This design was run with a modified .lib file in place of the original IHP SG13G2 PDK's. Gate delays, capacitances and power were changed (see the excerpt below), so these are not the results of the original IHP SG13G2. The PDK's .lef, .gds and wire RC files are unchanged.

===== src/rtl/readback_arbiter.sv =====
// Round-robin arbiter that hands the crate readback byte link to one of three
// sources per record, forwarding the winner's byte stream with a start timeout and inter-record gap.
module readback_arbiter #(
    parameter int TIMEOUT = 64,
    parameter int GAP     = 4
) (
    input  logic        clk16,
    input  logic        reset_n,
    input  logic [2:0]  req,
    input  logic [2:0]  src_read,
    input  logic [9:0]  src_byt0,
    input  logic [9:0]  src_byt1,
    input  logic [9:0]  src_byt2,
    output logic [2:0]  rd,
    output logic [1:0]  gnt,
    output logic        busy,
    output logic        link_valid,
    output logic [9:0]  link_byte,
    output logic [15:0] rec_count,
    output logic [7:0]  to_count
);
    localparam logic [7:0] TO_LAST  = 8'(TIMEOUT - 1);
    localparam logic [3:0] GAP_LAST = 4'(GAP - 1);

    typedef enum logic [2:0] {S_IDLE, S_STROBE, S_WAIT, S_XFER, S_GAP} state_e;

    state_e      state_q, state_d;
    logic [1:0]  gnt_q, gnt_d;
    logic [2:0]  rd_q, rd_d;
    logic        busy_q, busy_d;
    logic        link_valid_q, link_valid_d;
    logic [9:0]  link_byte_q, link_byte_d;
    logic [15:0] rec_count_q, rec_count_d;
    logic [7:0]  to_count_q, to_count_d;
    logic [7:0]  tcnt_q, tcnt_d;
    logic [3:0]  gcnt_q, gcnt_d;

    logic [1:0]  cand0, cand1, pick;
    logic [3:0]  req_x;
    logic        sel_read;
    logic [9:0]  sel_byt;

    function automatic logic [1:0] next_src(input logic [1:0] s);
        return (s >= 2'd2) ? 2'd0 : s + 2'd1;
    endfunction

    // Search starts just after the last winner, so the last winner ranks lowest.
    always_comb begin
        req_x = {1'b0, req};
        cand0 = next_src(gnt_q);
        cand1 = next_src(cand0);
        if (req_x[cand0])      pick = cand0;
        else if (req_x[cand1]) pick = cand1;
        else                   pick = gnt_q;
    end

    always_comb begin
        case (gnt_q)
            2'd0:    begin sel_read = src_read[0]; sel_byt = src_byt0; end
            2'd1:    begin sel_read = src_read[1]; sel_byt = src_byt1; end
            default: begin sel_read = src_read[2]; sel_byt = src_byt2; end
        endcase
    end

    always_comb begin
        state_d      = state_q;
        gnt_d        = gnt_q;
        tcnt_d       = tcnt_q;
        gcnt_d       = gcnt_q;
        rec_count_d  = rec_count_q;
        to_count_d   = to_count_q;
        rd_d         = 3'b000;
        link_valid_d = 1'b0;
        link_byte_d  = 10'h000;
        case (state_q)
            S_IDLE: begin
                if (req != 3'b000) begin
                    gnt_d   = pick;
                    state_d = S_STROBE;
                end
            end
            S_STROBE: begin
                rd_d    = 3'b001 << gnt_q;
                tcnt_d  = 8'd0;
                state_d = S_WAIT;
            end
            S_WAIT: begin
                // A read arriving on the timeout cycle still counts as a start.
                if (sel_read) begin
                    state_d = S_XFER;
                end else if (tcnt_q == TO_LAST) begin
                    if (to_count_q != 8'hff) to_count_d = to_count_q + 8'd1;
                    gcnt_d  = 4'd0;
                    state_d = S_GAP;
                end else begin
                    tcnt_d = tcnt_q + 8'd1;
                end
            end
            S_XFER: begin
                if (sel_read) begin
                    link_valid_d = 1'b1;
                    link_byte_d  = sel_byt;
                end else begin
                    rec_count_d = rec_count_q + 16'd1;
                    gcnt_d      = 4'd0;
                    state_d     = S_GAP;
                end
            end
            S_GAP: begin
                if (gcnt_q == GAP_LAST) state_d = S_IDLE;
                else                    gcnt_d  = gcnt_q + 4'd1;
            end
            default: state_d = S_IDLE;
        endcase
        busy_d = (state_d != S_IDLE);
    end

    always_ff @(posedge clk16 or negedge reset_n) begin
        if (!reset_n) begin
            state_q      <= S_IDLE;
            gnt_q        <= 2'd2;
            rd_q         <= 3'b000;
            busy_q       <= 1'b0;
            link_valid_q <= 1'b0;
            link_byte_q  <= 10'h000;
            rec_count_q  <= 16'd0;
            to_count_q   <= 8'd0;
            tcnt_q       <= 8'd0;
            gcnt_q       <= 4'd0;
        end else begin
            state_q      <= state_d;
            gnt_q        <= gnt_d;
            rd_q         <= rd_d;
            busy_q       <= busy_d;
            link_valid_q <= link_valid_d;
            link_byte_q  <= link_byte_d;
            rec_count_q  <= rec_count_d;
            to_count_q   <= to_count_d;
            tcnt_q       <= tcnt_d;
            gcnt_q       <= gcnt_d;
        end
    end

    assign rd         = rd_q;
    assign gnt        = gnt_q;
    assign busy       = busy_q;
    assign link_valid = link_valid_q;
    assign link_byte  = link_byte_q;
    assign rec_count  = rec_count_q;
    assign to_count   = to_count_q;
endmodule

===== config.mk =====
export PLATFORM = ihp-sg13g2
export DESIGN_NAME = readback_arbiter
export DESIGN_NICKNAME = d
export VERILOG_FILES = /design/src/rtl/readback_arbiter.sv
export SDC_FILE = /design/constraint.sdc
export NUM_CORES = 1
export LEC_CHECK = 0
export BUFFER_PORTS_ARGS = -buffer_cell sg13g2_buf_2
export CORE_ASPECT_RATIO = 1.5
export CORE_MARGIN = 24
export CORE_UTILIZATION = 44
export DETAILED_ROUTE_END_ITERATION = 10
export HOLD_SLACK_MARGIN = 0.05
export LIB_FILES = /design/modified/sg13g2_stdcell_typ_1p20V_25C.lib
export PLACE_DENSITY = 0.77
export SLEW_MARGIN = 40
export SYNTH_ARGS = -nofsm -noshare
export SYNTH_HDL_FRONTEND = slang
export SYNTH_SLANG_ARGS = --single-unit

===== constraint.sdc =====
create_clock -name clk16 -period 1.55 [get_ports clk16]
set_clock_uncertainty 0.2 [all_clocks]
set_input_delay 0.2325 -clock clk16 [delete_from_list [all_inputs] [get_ports clk16]]
set_output_delay 0.2325 -clock clk16 [all_outputs]
set_load 0.02 [all_outputs]

===== ihp-sg13g2_excerpts/config.mk =====
# Excerpt of ihp-sg13g2/config.mk
# The design's config.mk overrides what is set with ?=.
export DONT_USE_CELLS += \
sg13g2_lgcp_1 \
sg13g2_sighold \
sg13g2_slgcp_1 \
sg13g2_dfrbp_2
export MIN_ROUTING_LAYER    ?= Metal2
export MAX_ROUTING_LAYER    ?= Metal5

===== ihp-sg13g2_excerpts/tech.lef =====
# Excerpt of ihp-sg13g2/lef/sg13g2_tech.lef
LAYER Metal2
  TYPE ROUTING ;
  DIRECTION VERTICAL ;
  PITCH 0.48 ;
  WIDTH 0.20 ;
END Metal2
LAYER Metal3
  TYPE ROUTING ;
  DIRECTION HORIZONTAL ;
  PITCH 0.42 ;
  WIDTH 0.20 ;
END Metal3
LAYER Metal4
  TYPE ROUTING ;
  DIRECTION VERTICAL ;
  PITCH 0.48 ;
  WIDTH 0.20 ;
END Metal4
LAYER Metal5
  TYPE ROUTING ;
  DIRECTION HORIZONTAL ;
  PITCH 0.42 ;
  WIDTH 0.20 ;
END Metal5
# Excerpt of ihp-sg13g2/lef/sg13g2_stdcell.lef
SITE CoreSite
  CLASS CORE ;
  SIZE 0.48 BY 3.78 ;
END CoreSite

===== ihp-sg13g2_excerpts/setRC.tcl =====
# Excerpt of ihp-sg13g2/setRC.tcl
# kohm/um and pF/um, for estimates until the routed wires are extracted.
set_layer_rc -layer Metal2 -resistance 2.53519E-03 -capacitance 1.69121E-04
set_layer_rc -layer Metal3 -resistance 1.54329E-03 -capacitance 1.82832E-04
set_layer_rc -layer Metal4 -resistance 6.31424E-04 -capacitance 1.66454E-04
set_layer_rc -layer Metal5 -resistance 6.84051E-04 -capacitance 8.57431E-05
set_wire_rc -signal -resistance 2.07259E-03 -capacitance 1.73072E-04
set_wire_rc -clock -resistance 2.48603E-03 -capacitance 1.44812E-04

===== ihp-sg13g2_excerpts/modified/cells.lib =====
/* Modified .lib (not the original IHP SG13G2 values) */
/* Excerpt of the modified library that the flow read. It holds, for a selection of cell families,
   the type with the most total area after synthesis of run 1. Some cells of the worst setup path
   after synthesis of run 1 are included. Some of that path's arcs have their delay table, with only
   the index points near the path's slews and loads. Where several tables fit an arc's edges, the
   slowest sets its delay; tables that set no delay on this path are left out. Further tables are
   examples, with their first few index points only. Everything else is left out. */
/* /design/modified/sg13g2_stdcell_typ_1p20V_25C.lib (modified) */
library (sg13g2_stdcell_typ_1p20V_25C) {
  delay_model : table_lookup;
  capacitive_load_unit (1,pf);
  leakage_power_unit : "1pW";
  time_unit : "1ns";
  voltage_unit : "1V";
  nom_voltage : 1.2;
  power_lut_template (POWER_7x7ds1) {
    variable_1 : input_transition_time;
    variable_2 : total_output_net_capacitance;
  }
  lu_table_template (TIMING_DELAY_7x7ds1) {
    variable_1 : input_net_transition;
    variable_2 : total_output_net_capacitance;
  }
  power_lut_template (passive_POWER_7x1ds1) {
    variable_1 : input_transition_time;
  }
  cell (sg13g2_a21oi_1) {
    area : 9.072;
    cell_leakage_power : 73.2653;
    pin (Y) {
      direction : "output";
      function : "!((A1*A2)+B1)";
      timing () {
        related_pin : "A1";
        timing_sense : negative_unate;
        timing_type : combinational;
        cell_rise (TIMING_DELAY_7x7ds1) {
          index_1 ("0.0186, 0.0966");
          index_2 ("0.001, 0.0234");
          values ( \
            "0.0318989, 0.121518", \
            "0.0494005, 0.14359" \
          );
        }
      }
    }
    pin (A1) {
      direction : "input";
      capacitance : 0.00204947;
    }
    pin (A2) {
      direction : "input";
      capacitance : 0.00207365;
    }
    pin (B1) {
      direction : "input";
      capacitance : 0.00195724;
    }
  }
  cell (sg13g2_and4_1) {
    area : 14.5152;
    cell_leakage_power : 82.0309;
    pin (X) {
      direction : "output";
      function : "(A*B*C*D)";
      timing () {
        related_pin : "A";
        timing_sense : positive_unate;
        timing_type : combinational;
        cell_rise (TIMING_DELAY_7x7ds1) {
          index_1 ("0.0186, 0.0966");
          index_2 ("0.001, 0.0234, 0.039");
          values ( \
            "0.11037, 0.19075, 0.234951", \
            "0.139544, 0.220591, 0.264713" \
          );
        }
      }
    }
    pin (A) {
      direction : "input";
      capacitance : 0.0021091;
    }
    pin (B) {
      direction : "input";
      capacitance : 0.00222125;
    }
    pin (C) {
      direction : "input";
      capacitance : 0.00221716;
    }
    pin (D) {
      direction : "input";
      capacitance : 0.00222424;
    }
  }
  cell (sg13g2_buf_1) {
    area : 7.2576;
    cell_leakage_power : 82.7377;
    pin (X) {
      direction : "output";
      function : "A";
    }
    pin (A) {
      direction : "input";
      capacitance : 0.00167491;
    }
  }
  cell (sg13g2_buf_4) {
    area : 14.5152;
    pin (X) {
      direction : "output";
      function : "A";
      timing () {
        related_pin : "A";
        timing_sense : positive_unate;
        timing_type : combinational;
        cell_fall (TIMING_DELAY_7x7ds1) {
          index_1 ("0.0186, 0.0966");
          index_2 ("0.001, 0.0936, 0.156");
          values ( \
            "0.0580735, 0.117781, 0.150715", \
            "0.0928559, 0.153501, 0.186581" \
          );
        }
      }
    }
    pin (A) {
      direction : "input";
      capacitance : 0.00273959;
    }
  }
  cell (sg13g2_dfrbpq_1) {
    area : 48.9888;
    cell_leakage_power : 301.204;
    pin (Q) {
      direction : "output";
      function : "IQ";
      timing () {
        related_pin : "CLK";
        timing_sense : non_unate;
        timing_type : rising_edge;
        cell_rise (TIMING_DELAY_7x7ds1) {
          index_1 ("0.0186, 0.0966, 0.174");
          index_2 ("0.001, 0.0234, 0.039, 0.0648");
          values ( \
            "0.179759, 0.254789, 0.304603, 0.387253", \
            "0.222965, 0.298657, 0.348604, 0.430843", \
            "0.252485, 0.328037, 0.377972, 0.460198" \
          );
        }
      }
    }
    pin (CLK) {
      direction : "input";
      capacitance : 0.00274198;
      internal_power () {
        rise_power (passive_POWER_7x1ds1) {
          index_1 ("0.0186, 0.0966, 0.174");
          values ( \
            "0.00817463, 0.00788877, 0.00790831" \
          );
        }
      }
    }
    pin (D) {
      direction : "input";
      capacitance : 0.00140542;
    }
    pin (RESET_B) {
      direction : "input";
      capacitance : 0.00503579;
    }
    ff (IQ,IQN) {
      clear : "RESET_B'";
      clocked_on : "CLK";
      next_state : "D";
    }
  }
  cell (sg13g2_inv_1) {
    area : 5.4432;
    cell_leakage_power : 34.6518;
    pin (Y) {
      direction : "output";
      function : "!(A)";
      timing () {
        related_pin : "A";
        timing_sense : negative_unate;
        timing_type : combinational;
        cell_rise (TIMING_DELAY_7x7ds1) {
          index_1 ("0.0186, 0.0966");
          index_2 ("0.001, 0.0234, 0.039");
          values ( \
            "0.0131614, 0.054334, 0.0820077", \
            "0.0254934, 0.0815226, 0.110299" \
          );
        }
      }
    }
    pin (A) {
      direction : "input";
      capacitance : 0.00240866;
    }
  }
  cell (sg13g2_mux2_1) {
    area : 18.144;
    cell_leakage_power : 167.511;
    pin (X) {
      direction : "output";
      function : "(!S*A0)+(S*A1)";
      timing () {
        related_pin : "A1";
        timing_sense : positive_unate;
        timing_type : combinational;
        cell_fall (TIMING_DELAY_7x7ds1) {
          index_1 ("0.0186, 0.0966, 0.174");
          index_2 ("0.001, 0.0234");
          values ( \
            "0.0882641, 0.156309", \
            "0.117094, 0.186038", \
            "0.138956, 0.209833" \
          );
        }
      }
      timing () {
        related_pin : "S";
        timing_sense : negative_unate;
        timing_type : combinational;
        when : "(A0 * !A1)";
        cell_fall (TIMING_DELAY_7x7ds1) {
          index_1 ("0.0186, 0.0966");
          index_2 ("0.001, 0.0234");
          values ( \
            "0.126132, 0.186262", \
            "0.156513, 0.216577" \
          );
        }
      }
      internal_power () {
        related_pin : "S";
        rise_power (POWER_7x7ds1) {
          index_1 ("0.0186, 0.0966, 0.174");
          index_2 ("0.001, 0.0234, 0.039");
          values ( \
            "0.00698911, 0.00728217, 0.00730335", \
            "0.00691878, 0.00719698, 0.00724195", \
            "0.00689476, 0.00711844, 0.00716587" \
          );
        }
      }
    }
    pin (A0) {
      direction : "input";
      capacitance : 0.00194638;
    }
    pin (A1) {
      direction : "input";
      capacitance : 0.00201923;
    }
    pin (S) {
      direction : "input";
      capacitance : 0.00353522;
    }
  }
  cell (sg13g2_nand3_1) {
    area : 9.072;
    cell_leakage_power : 51.439;
    pin (Y) {
      direction : "output";
      function : "!(A*B*C)";
    }
    pin (A) {
      direction : "input";
      capacitance : 0.00204464;
    }
    pin (B) {
      direction : "input";
      capacitance : 0.00213674;
    }
    pin (C) {
      direction : "input";
      capacitance : 0.00211521;
    }
  }
  cell (sg13g2_nand4_1) {
    area : 10.8864;
    pin (Y) {
      direction : "output";
      function : "!(A*B*C*D)";
      timing () {
        related_pin : "D";
        timing_sense : negative_unate;
        timing_type : combinational;
        cell_fall (TIMING_DELAY_7x7ds1) {
          index_1 ("0.174, 0.3294");
          index_2 ("0.001, 0.0234, 0.039");
          values ( \
            "0.14421, 0.357317, 0.498048", \
            "0.173839, 0.403577, 0.547846" \
          );
        }
      }
    }
    pin (A) {
      direction : "input";
      capacitance : 0.00203843;
    }
    pin (B) {
      direction : "input";
      capacitance : 0.00213734;
    }
    pin (C) {
      direction : "input";
      capacitance : 0.00215064;
    }
    pin (D) {
      direction : "input";
      capacitance : 0.00212953;
    }
  }
  cell (sg13g2_nor2_1) {
    area : 7.2576;
    cell_leakage_power : 42.291;
    pin (Y) {
      direction : "output";
      function : "!(A+B)";
      internal_power () {
        related_pin : "B";
        rise_power (POWER_7x7ds1) {
          index_1 ("0.0186, 0.0966");
          index_2 ("0.001, 0.0234");
          values ( \
            "0.00210409, 0.00249764", \
            "0.00202551, 0.00225905" \
          );
        }
      }
    }
    pin (A) {
      direction : "input";
      capacitance : 0.00243254;
    }
    pin (B) {
      direction : "input";
      capacitance : 0.00233525;
    }
  }
  cell (sg13g2_nor4_2) {
    area : 21.7728;
    pin (Y) {
      direction : "output";
      function : "!(A+B+C+D)";
      timing () {
        related_pin : "A";
        timing_sense : negative_unate;
        timing_type : combinational;
        cell_rise (TIMING_DELAY_7x7ds1) {
          index_1 ("0.0186, 0.0966");
          index_2 ("0.001, 0.0468");
          values ( \
            "0.126773, 0.44017", \
            "0.155792, 0.469817" \
          );
        }
      }
    }
    pin (A) {
      direction : "input";
      capacitance : 0.0046071;
    }
    pin (B) {
      direction : "input";
      capacitance : 0.00457373;
    }
    pin (C) {
      direction : "input";
      capacitance : 0.00453765;
    }
    pin (D) {
      direction : "input";
      capacitance : 0.00442718;
    }
  }
  cell (sg13g2_o21ai_1) {
    area : 9.072;
    cell_leakage_power : 70.9184;
    pin (Y) {
      direction : "output";
      function : "!((A1+A2)*B1)";
      timing () {
        related_pin : "A1";
        timing_sense : negative_unate;
        timing_type : combinational;
        cell_rise (TIMING_DELAY_7x7ds1) {
          index_1 ("0.0186, 0.0966");
          index_2 ("0.001, 0.0234, 0.039");
          values ( \
            "0.0541416, 0.181138, 0.268097", \
            "0.0772321, 0.207386, 0.294574" \
          );
        }
      }
    }
    pin (A1) {
      direction : "input";
      capacitance : 0.00269724;
    }
    pin (A2) {
      direction : "input";
      capacitance : 0.00267248;
    }
    pin (B1) {
      direction : "input";
      capacitance : 0.0025677;
    }
  }
  cell (sg13g2_or3_1) {
    area : 12.7008;
    cell_leakage_power : 49.9884;
    pin (X) {
      direction : "output";
      function : "(A+B+C)";
      timing () {
        related_pin : "A";
        timing_sense : positive_unate;
        timing_type : combinational;
        cell_rise (TIMING_DELAY_7x7ds1) {
          index_1 ("0.0186, 0.0966");
          index_2 ("0.001, 0.0234");
          values ( \
            "0.0529362, 0.108402", \
            "0.0864624, 0.142251" \
          );
        }
      }
    }
    pin (A) {
      direction : "input";
      capacitance : 0.0020235;
    }
    pin (B) {
      direction : "input";
      capacitance : 0.00197155;
    }
    pin (C) {
      direction : "input";
      capacitance : 0.0018744;
    }
  }
  cell (sg13g2_xnor2_1) {
    area : 14.5152;
    cell_leakage_power : 136.337;
    pin (Y) {
      direction : "output";
      function : "!(A^B)";
      timing () {
        related_pin : "B";
        timing_sense : positive_unate;
        timing_type : combinational;
        when : "A";
        cell_fall (TIMING_DELAY_7x7ds1) {
          index_1 ("0.0186, 0.0966, 0.174, 0.3294");
          index_2 ("0.001, 0.0234, 0.039");
          values ( \
            "0.0496385, 0.112601, 0.1565", \
            "0.071731, 0.136358, 0.180409", \
            "0.0860761, 0.151502, 0.195538", \
            "0.106643, 0.17389, 0.217813" \
          );
        }
      }
    }
    pin (A) {
      direction : "input";
      capacitance : 0.00489096;
    }
    pin (B) {
      direction : "input";
      capacitance : 0.00442683;
    }
  }
}

# results with the modified .lib
# Word-level counts from Yosys, hierarchy flattened
# Index checks and enable logic that the tools add are counted.
[op_classes]
div_mod_pow = 0
eq_ne = 13
n_shift = 1
reduce_logical = 12
order_cmp = 4
multipliers = 0
add_sub_neg = 6
bitwise = 1
mux = 29
[op_table]
columns = ["operator", "n"]
rows = [
  ["$mux W10", 2],
  ["$pmux W10 S2", 1],
  ["$mux W3", 6],
  ["$add A16 B1 Y16 const B", 1],
  ["$add A8 B1 Y8 const B", 2],
  ["$mux W4", 4],
  ["$mux W8", 2],
  ["$pmux W8 S2", 1],
  ["$pmux W3 S5", 1],
  ["$pmux W4 S3", 1],
  ["$ne A2 B2 Y1 const B", 5],
  ["$reduce_bool A3 Y1", 3],
  ["$eq A8 B6 Y1 const B", 1],
  ["$mux W2", 4],
  ["$ne A8 B8 Y1 const B", 1],
  ["$eq A3 B2 Y1 const B", 2],
  ["$lt A2 B3 Y1 const B", 2],
  ["$reduce_and A3 Y1", 2],
  ["$reduce_and A5 Y1", 1],
  ["$add A2 B1 Y2 const B", 2],
  ["$add A4 B1 Y4 const B", 1],
  ["$bmux W1 S2", 2],
  ["$eq A4 B2 Y1 const B", 1],
  ["$ge A2 B2 Y1 const B", 2],
  ["12 further kinds", 16],
]
[word_totals]
in_bits = 38
rom_bits = 0
latch_bits = 0
mem_bits_rw = 0
reg_bits = 56
memories = 0
word_cells = 76
out_inout_bits = 41

# Depth between registers and ports, before layout
# Gate-level depths: netlist of run 1.
[depth]
depth_word = 8
mapped_depth = 7
ltp_nobuf = 5

# Least setup slack after synthesis of run 1
# Ideal clock, no wire load.
[synth_timing]
kind = "reg2reg"
start = "register gnt_q[0] (netlist: gnt[0])"
end = "register rec_count_q[9] (netlist: rec_count[9])"
synth_period_minus_slack_ps = 1587
stages_incl_launch_ff = 8
t_arrival_ps = 1248
required_time_ps = 1211
slack_ps = -37
n_path_buf = 2
setup_time_ps = 139
cell_sequence = "dfrbpq_1 > buf_8 > mux2_1 > mux2_1 > buf_4 > nor4_2 > nand4_1 > xnor2_1"
[synth_between]
elab_chain_cells = 4
word_cells_on_any_way = 5
classes_between = "1 x eq/ne; 1 x mux; 1 x bitwise; 2 x reduce/logical"
[synth_lines]
columns = ["element", "line", "rtl"]
rows = [
  ["from (decl)", "28", "logic [1:0] gnt_q, gnt_d;"],
  ["from (signal assigned)", "132", "gnt_q <= gnt_d;"],
  ["$eq A2 B1 Y1 / $logic_not A2 Y1 (equally long branches)", "58", "case (gnt_q)"],
  ["$pmux W1 S2 *", "58", ""],
  ["$not A1 Y1 (no line) *", "n/a", ""],
  ["$reduce_and A2 Y1 (no line) *", "n/a", ""],
  ["to (signal assigned)", "137", "rec_count_q <= rec_count_d;"],
  ["to (decl)", "33", "logic [15:0] rec_count_q, rec_count_d;"],
]
# Every way passes the cells marked *; elsewhere a longest branch is shown, timed or not.
# A chain may end at the register's enable or synchronous reset.

# Worst setup path after layout of run 1
[layout_timing]
start = "register gnt_q[0] (netlist: gnt[0])"
end = "register rec_count_q[12] (netlist: rec_count[12])"
# The elaborated chain is that of the path after synthesis.

# The excerpt's cells in the synthesized netlist of run 1
[synth_cell_usage]
columns = ["lib_cell", "n", "total_area_um2"]
rows = [
  ["dfrbpq_1", 56, 2743.4],
  ["mux2_1", 14, 254.0],
  ["nor2_1", 35, 254.0],
  ["xnor2_1", 16, 232.2],
  ["nand3_1", 15, 136.1],
  ["o21ai_1", 14, 127.0],
  ["a21oi_1", 13, 117.9],
  ["nand4_1", 8, 87.1],
  ["nor4_2", 3, 65.3],
  ["and4_1", 4, 58.1],
  ["buf_1", 6, 43.5],
  ["inv_1", 8, 43.5],
  ["or3_1", 3, 38.1],
  ["buf_4", 1, 14.5],
  ["other types (16)", 68, 665.8],
  ["total", 264, 4880.7],
]

# Cell delays on the worst setup path before layout of run 1
# Ideal clock, no wire load.
[synth_path_start]
kind = "reg2reg"
launch_clock_arrival_ns = 0.0000
[synth_path_arcs]
columns = ["lib_cell", "pins", "edges", "input_slew_ns", "fanout", "output_load_pF", "arc_delay_ns"]
rows = [
  ["dfrbpq_1", "CLK -> Q", "rise -> rise", 0.0000, 2, 0.0264, 0.2540],
  ["buf_8", "A -> X", "rise -> rise", 0.1326, 8, 0.0267, 0.1074],
  ["mux2_1", "S -> X", "rise -> fall", 0.0297, 2, 0.0045, 0.1399],
  ["mux2_1", "A1 -> X", "fall -> fall", 0.0355, 1, 0.0026, 0.0995],
  ["buf_4", "A -> X", "fall -> fall", 0.0314, 8, 0.0232, 0.0782],
  ["nor4_2", "A -> Y", "fall -> rise", 0.0306, 10, 0.0240, 0.2888],
  ["nand4_1", "D -> Y", "rise -> fall", 0.3000, 1, 0.0044, 0.2027],
  ["xnor2_1", "B -> Y", "fall -> fall", 0.1226, 1, 0.0014, 0.0778],
]
[synth_path_end]
t_arrival_ns = 1.2482
required_time_ns = 1.2112
slack_ns = -0.0370

# results with the modified .lib
==> results of run 1 <==
[through the flow]
| step | instance area [um^2] | instances | TNS (ns) | util | power, mW |
|---|---|---|---|---|---|
| detailed placement | 5704 | 361 | 0 | 0.5323 | 2.615 |
| finish | 6151 | 389 | 0 | 0.5739 | 3.162 |
| CTS | 6067 | 384 | 0 | 0.5661 | 3.151 |
| global route | 6151 | 389 | -0.04357 | 0.5739 | 3.348 |
| floorplan | 4881 | 264 | 0 | - | 2.312 |
| global placement | 5704 | 361 | 0 | 0.5323 | 2.585 |
[timing repair]
| action | in CTS | in global routing |
|---|---|---|
| resized for setup | 1 | 6 |
| pin swaps | 0 | 3 |
| cloned | 0 | 0 |
| endpoints found under the hold margin | 15 | 0 |
| hold buffers | 14 | 0 |
| setup endpoints to repair | 1 | 11 |
| setup buffers | 0 | 5 |
[final timing paths]
check / end / slack (ns) / depth (start not counted)
max in group asynchronous: link_byte[9]$_DFF_PN0_ / 0.37 / 4
worst min-delay path: gcnt_q[1]$_DFFE_PN0P_ / 0.09 / 2
min in group asynchronous: to_count[1]$_DFFE_PN0P_ / 0.37 / 2
worst min register to register: gcnt_q[1]$_DFFE_PN0P_ / 0.09 / 2
worst max register to register: rec_count[12]$_DFFE_PN0P_ / 0.11 / 6
worst max-delay path: rec_count[12]$_DFFE_PN0P_ / 0.11 / 6
[cell usage after synthesis, drive strengths merged]
cell    count  share of area
o21ai      14          0.026
a22oi       2         0.0044
and4        4          0.012
xor2        6          0.018
or4         1         0.0030
nand3      15          0.028
and3        2         0.0052
a21oi      13          0.024
or3         3         0.0078
mux2       14          0.052
nand2b      7          0.013
or2         1         0.0019
nand3b      1         0.0026
inv         8         0.0089
buf         9          0.019
a21o        2         0.0052
nand2      18          0.027
dfrbpq     56           0.56
nand4       8          0.018
nor2b       3         0.0063
xnor2      16          0.048
nor4        5          0.018
nor2       35          0.052
nor3       16          0.030
and2        5         0.0093
[power breakdown]
part           internal (mW)  switching, mW
registers               1.68          0.120
logic                  0.382          0.489
clock network          0.212          0.282
total                   2.27          0.891
[flip-flops by register name, indices dropped and copies added, names as in the netlist]
register    cells
rec_count      16
link_byte      10
tcnt_q          8
to_count        8
gcnt_q          4
rd              3
state_q         3
gnt             2
busy            1
link_valid      1
[worst max-delay path, delay by kind of cell, from the launching register on]
family | cells | cell delay (ns)
mux | 2 | 0.37
flops | 1 | 0.22
buf+inv | 1 | 0.14
simple gates | 2 | 0.29
xor+xnor | 1 | 0.08
[per-layer routing]
layer / part of all wire / wire length, um
Metal5: 0 / 0
Metal4: 0.037 / 383
Metal3: 0.36 / 3743
Metal2: 0.60 / 6303
[final cells by class]
cell class,count,area share
Timing Repair Buffer,125,0.1923
Clock buffer,9,0.02124
Sequential cell,56,0.4463
Inverter,8,0.007080
Multi-Input combinational cell,191,0.3330
[cells by family after synthesis]
logic type / count (synthesis)
compound gates: 31
xor+xnor: 22
buf+inv: 17
flops: 56
mux: 14
simple gates: 124
==> metrics.yaml, run 1 <==
first_pass_iters: 4
clk_latency_ns: 0.21
seq_area_um2: 2745
ys_ff_latch: 56
die_area_um2: 23720
initialDrtViolationCount: 145
ctsRootBufferMaster: "buf_4"
worst_setup_path_end_kind: "flip-flop"
r2r_start: "gnt[0]$_DFFE_PN0P_"
avgSynthCellArea_um2: 18.49
core-area_um2: 10720
port_buffers: 78
cp_common_cell: "mux2_1"
clockBufferDepth: 2
start_util: 0.4554
start_kind: "flip-flop"
hold_slack_ns: 0.09365
leakage_nw: 243.2
overflow: 0
grt.busiest_layer: "Metal2"
drv_fanout: 0
status: "finished, final reports clean"
multiInputGateArea_um2: 2048
cp.required_ns: 1.43
setup_violations: 0
grt_pass1_wl_mm: 15.84
avgViaCountPerCell: 5.933
routed_wl_mm: 10.43
min_from: "gcnt_q[1]$_DFFE_PN0P_"
max-cap-violations: 0
hold_path_class: "reg2reg"
final_common_cell: "buf_2"
yosysSeqAreaShare: 0.5621
grtUsagemetal3: 0.07666
diodes: 0
fin_nets: 429
cp_slowest_cell: "dfrbpq_1"
tap_cells: 0
postRouteAntennaNets: 0
synth-simple-area-share: 0.2331
grt_max_degree: 9
htreeDepth: 3
synth_compound_area_frac: 0.05984
synth_xor_area_frac: 0.06543
max_slew_margin: 0.9071
route.vias.total: 2308
gr-usage-metal4: 0
cp-startpoint: "gnt[0]$_DFFE_PN0P_"
synth_comb_area_leader: "simple AND/OR/NAND/NOR gates"
grtUsagemetal2: 0.1833
crit_path_max_fanout: 8
grt_pass1_vias: 2258
drv_slew: 0
worstMarginPinSlew_ns: 0.2328
yosys_warnings: 1
cp_cell_sequence: "mux2_1 -> mux2_1 -> nor4_2 -> buf_1 -> nand4_1 -> xnor2_1"
p_per_area_nw_per_um2: 514.0
io_pins: 79
drt-wirelength-per-cell_um: 26.81
timing.final.ws_setup_ns: 0.1139
rows: 33
fp.dieW_um: 134.0
hold_viol: 0
antenna_found_initial: 0
fin_crit_ns: 1.436
cts_tree: "done"
crit_type: "reg2reg"
drive_above_1_share: 0.2622
clk_pin_slew_ns: 0.04
synth_mux_area_frac: 0.05205
peakVddDrop_uv: 4037
cts_buffers: 9
cpPeakStageDelay_ns: 0.22
grt.total_usage: 0.06184
synth_fp_nets: 302
place_worst_setup_slack_ns: 0.01213
gp_congestion: 0.5452
finalCritPeriodShare: 0.9265
cts_sinks: 56
cp_data_arrival_time_ns: 1.32
synthesis.instances: 264
hpwl_mm: 8.148
die_y_um: 177.0
n_fill_cell: 590
area_delta_synth_final_pct: 26.02
max_freq_mhz: 696.3
route.detailed.drc: 0
netlist_area_um2: 4881
ys_types: 30
final_cell_mix: "buf_2 (82), dfrbpq_1 (55), nor2_1 (35), buf_1 (29), nand2_1 (17)"
No activity file was read; power rests on OpenSTA's default activity.
==> run 2, diff against run 1 <==
--- a/config.mk
+++ b/config.mk
@@ -8,11 +8,11 @@
 export BUFFER_PORTS_ARGS = -buffer_cell sg13g2_buf_2
 export CORE_ASPECT_RATIO = 1.5
 export CORE_MARGIN = 24
-export CORE_UTILIZATION = 44
+export CORE_UTILIZATION = 40
 export DETAILED_ROUTE_END_ITERATION = 10
 export HOLD_SLACK_MARGIN = 0.05
 export LIB_FILES = /design/modified/sg13g2_stdcell_typ_1p20V_25C.lib
-export PLACE_DENSITY = 0.77
+export PLACE_DENSITY = 0.72
 export SLEW_MARGIN = 40
 export SYNTH_ARGS = -nofsm -noshare
 export SYNTH_HDL_FRONTEND = slang
==> constraint.sdc (replaced) <==
create_clock -name clk16 -period 1.3 [get_ports clk16]
set_clock_uncertainty 0.2 [all_clocks]
set_input_delay 0.195 -clock clk16 [delete_from_list [all_inputs] [get_ports clk16]]
set_output_delay 0.195 -clock clk16 [all_outputs]
set_load 0.02 [all_outputs]
# results with the modified .lib
==> metrics.yaml, run 2 (synthesis gave the netlist of run 1 again) <==
status: "finished with violations"
violations: "negative setup slack"
fin_util: 0.5676
drv_fanout: 0
n_fill_cell: 646
seq_area_um2: 2747
cts_sinks: 56
grt_max_degree: 9
timing.final.ws_setup_ns: -0.1038
crit_path_max_fanout: 3
clk_pin_slew_ns: 0.05
route.detailed.drc: 0
fin_crit_ns: 1.404
ctsRootBufferMaster: "buf_4"
cp.required_ns: 1.16
multiInputGateArea_um2: 2154
routed_wl_mm: 11.23
cp_cell_sequence: "nand3_1 -> nor4_2 -> nand4_1 -> buf_2 -> nor3_2 -> xor2_1"
cts_tree: "done"
place_inst: 401
start_kind: "flip-flop"
diodes: 0
gr-usage-metal4: 0
drt-wirelength-per-cell_um: 25.24
htreeDepth: 3
cp_data_arrival_time_ns: 1.26
path_buf_inv: 1
core-area_um2: 11880
max_freq_mhz: 712.4
gp_congestion: 0.5526
hold_path_class: "in2reg"
rsz0062_at_grt: "yes"
area_delta_synth_final_pct: 38.10
grt.total_usage: 0.06021
antenna_found_initial: 0
clockBufferDepth: 2
crit_type: "reg2reg"
postRouteAntennaNets: 0
cpPeakStageDelay_ns: 0.22
grtUsagemetal2: 0.1707
worst_setup_path_end_kind: "flip-flop"
port_buffers: 78
hold_slack_ns: 0.08390
route.vias.total: 2472
finalCritPeriodShare: 1.080
avgViaCountPerCell: 5.555
worstMarginPinSlew_ns: 0.2739
start_util: 0.4110
peakVddDrop_uv: 8484
overflow: 0
tap_cells: 0
max_slew_margin: 0.8908
initialDrtViolationCount: 113
fin_nets: 478
cts_buffers: 9
io_pins: 79
place_worst_setup_slack_ns: -0.1020
fin_area_um2: 6741
rows: 35
grtUsagemetal3: 0.08151
grt_pass1_wl_mm: 17.04
die_area_um2: 25330
drv_slew: 0
critPathTopFamily: "simple AND/OR/NAND/NOR gates"
cp_slowest_cell: "dfrbpq_1"
drive_above_1_share: 0.3124
p_total_mw: 4.049
grt_pass1_vias: 2484
final_common_cell: "buf_2"
max-cap-violations: 0
hpwl_mm: 8.541
setup_violations: 22
hold_viol: 0
leakage_nw: 277.8
p_per_area_nw_per_um2: 600.8
first_pass_iters: 4
die_y_um: 183.3
finalNonFillerCells: 445
fp.dieW_um: 138.2
clk_latency_ns: 0.20
final_cell_mix: "buf_2 (93), buf_1 (71), dfrbpq_1 (54), nor2_1 (30), xnor2_1 (16)"
grt.busiest_layer: "Metal2"
dpl-instance-area_um2: 6004
largest_register_ffs: 16
setup_tns_ns: -0.8809
## run 2: changes by cell type in the layout (fill, tap and decap cells not counted), moves of 4 or more
cell     before  now
buf_1        29   71
buf_2        82   93
nor3_1       14    6
nor3_2        2   10
nand2_1      17   12
nand2_2       1    6
nor2_1       35   30
nor2_2        0    5
buf_8         0    4
## run 2: final timing paths
kind	from	endpoint	slack, ns	depth (start not counted)
setup / recovery	tcnt_q[5]$_DFFE_PN0P_	to_count[2]$_DFFE_PN0P_	-0.10	6
hold / removal	src_byt1[1]	link_byte[1]$_DFF_PN0_	0.08	4
setup reg to reg	tcnt_q[5]$_DFFE_PN0P_	to_count[2]$_DFFE_PN0P_	-0.10	6
hold reg to reg	rec_count[15]$_DFFE_PN0P_	rec_count[15]$_DFFE_PN0P_	0.09	1
max in group asynchronous	reset_n	link_byte[0]$_DFF_PN0_	0.50	3
min in group asynchronous	reset_n	rd[1]$_DFF_PN0_	0.17	2
## run 2: worst register-to-register path, delay by kind of cell (launching register included)
family | cells | stage delay, ns
simple gates | 4 | 0.63
flops | 1 | 0.22
buf+inv | 1 | 0.13
xor+xnor | 1 | 0.09
## run 2: routing by layer
layer,up-vias,wire length [um]
Metal5,-,0
Metal3,42,4320
Metal2,1108,6672
Metal1,1322,-
Metal4,0,238
## run 2: cell type report
type | instances | share of cell area
Sequential cell | 56 | 0.4075
Clock buffer | 16 | 0.02692
Multi-Input combinational cell | 191 | 0.3195
Inverter | 8 | 0.006460
Timing Repair Buffer | 174 | 0.2396
## run 2: where the power goes
group,internal (mW),total [mW],switching (mW)
sequential,2.00,2.08,0.0839
combinational,0.596,1.31,0.713
clock,0.313,0.658,0.345
## run 2: timing repair
item                                    CTS  global route
setup buffers                             6            12
endpoints found under the setup margin   33            43
hold buffers                             13             0
hold endpoints to repair                 12             0
resized for setup                        16            29
pin swaps                                 6             9
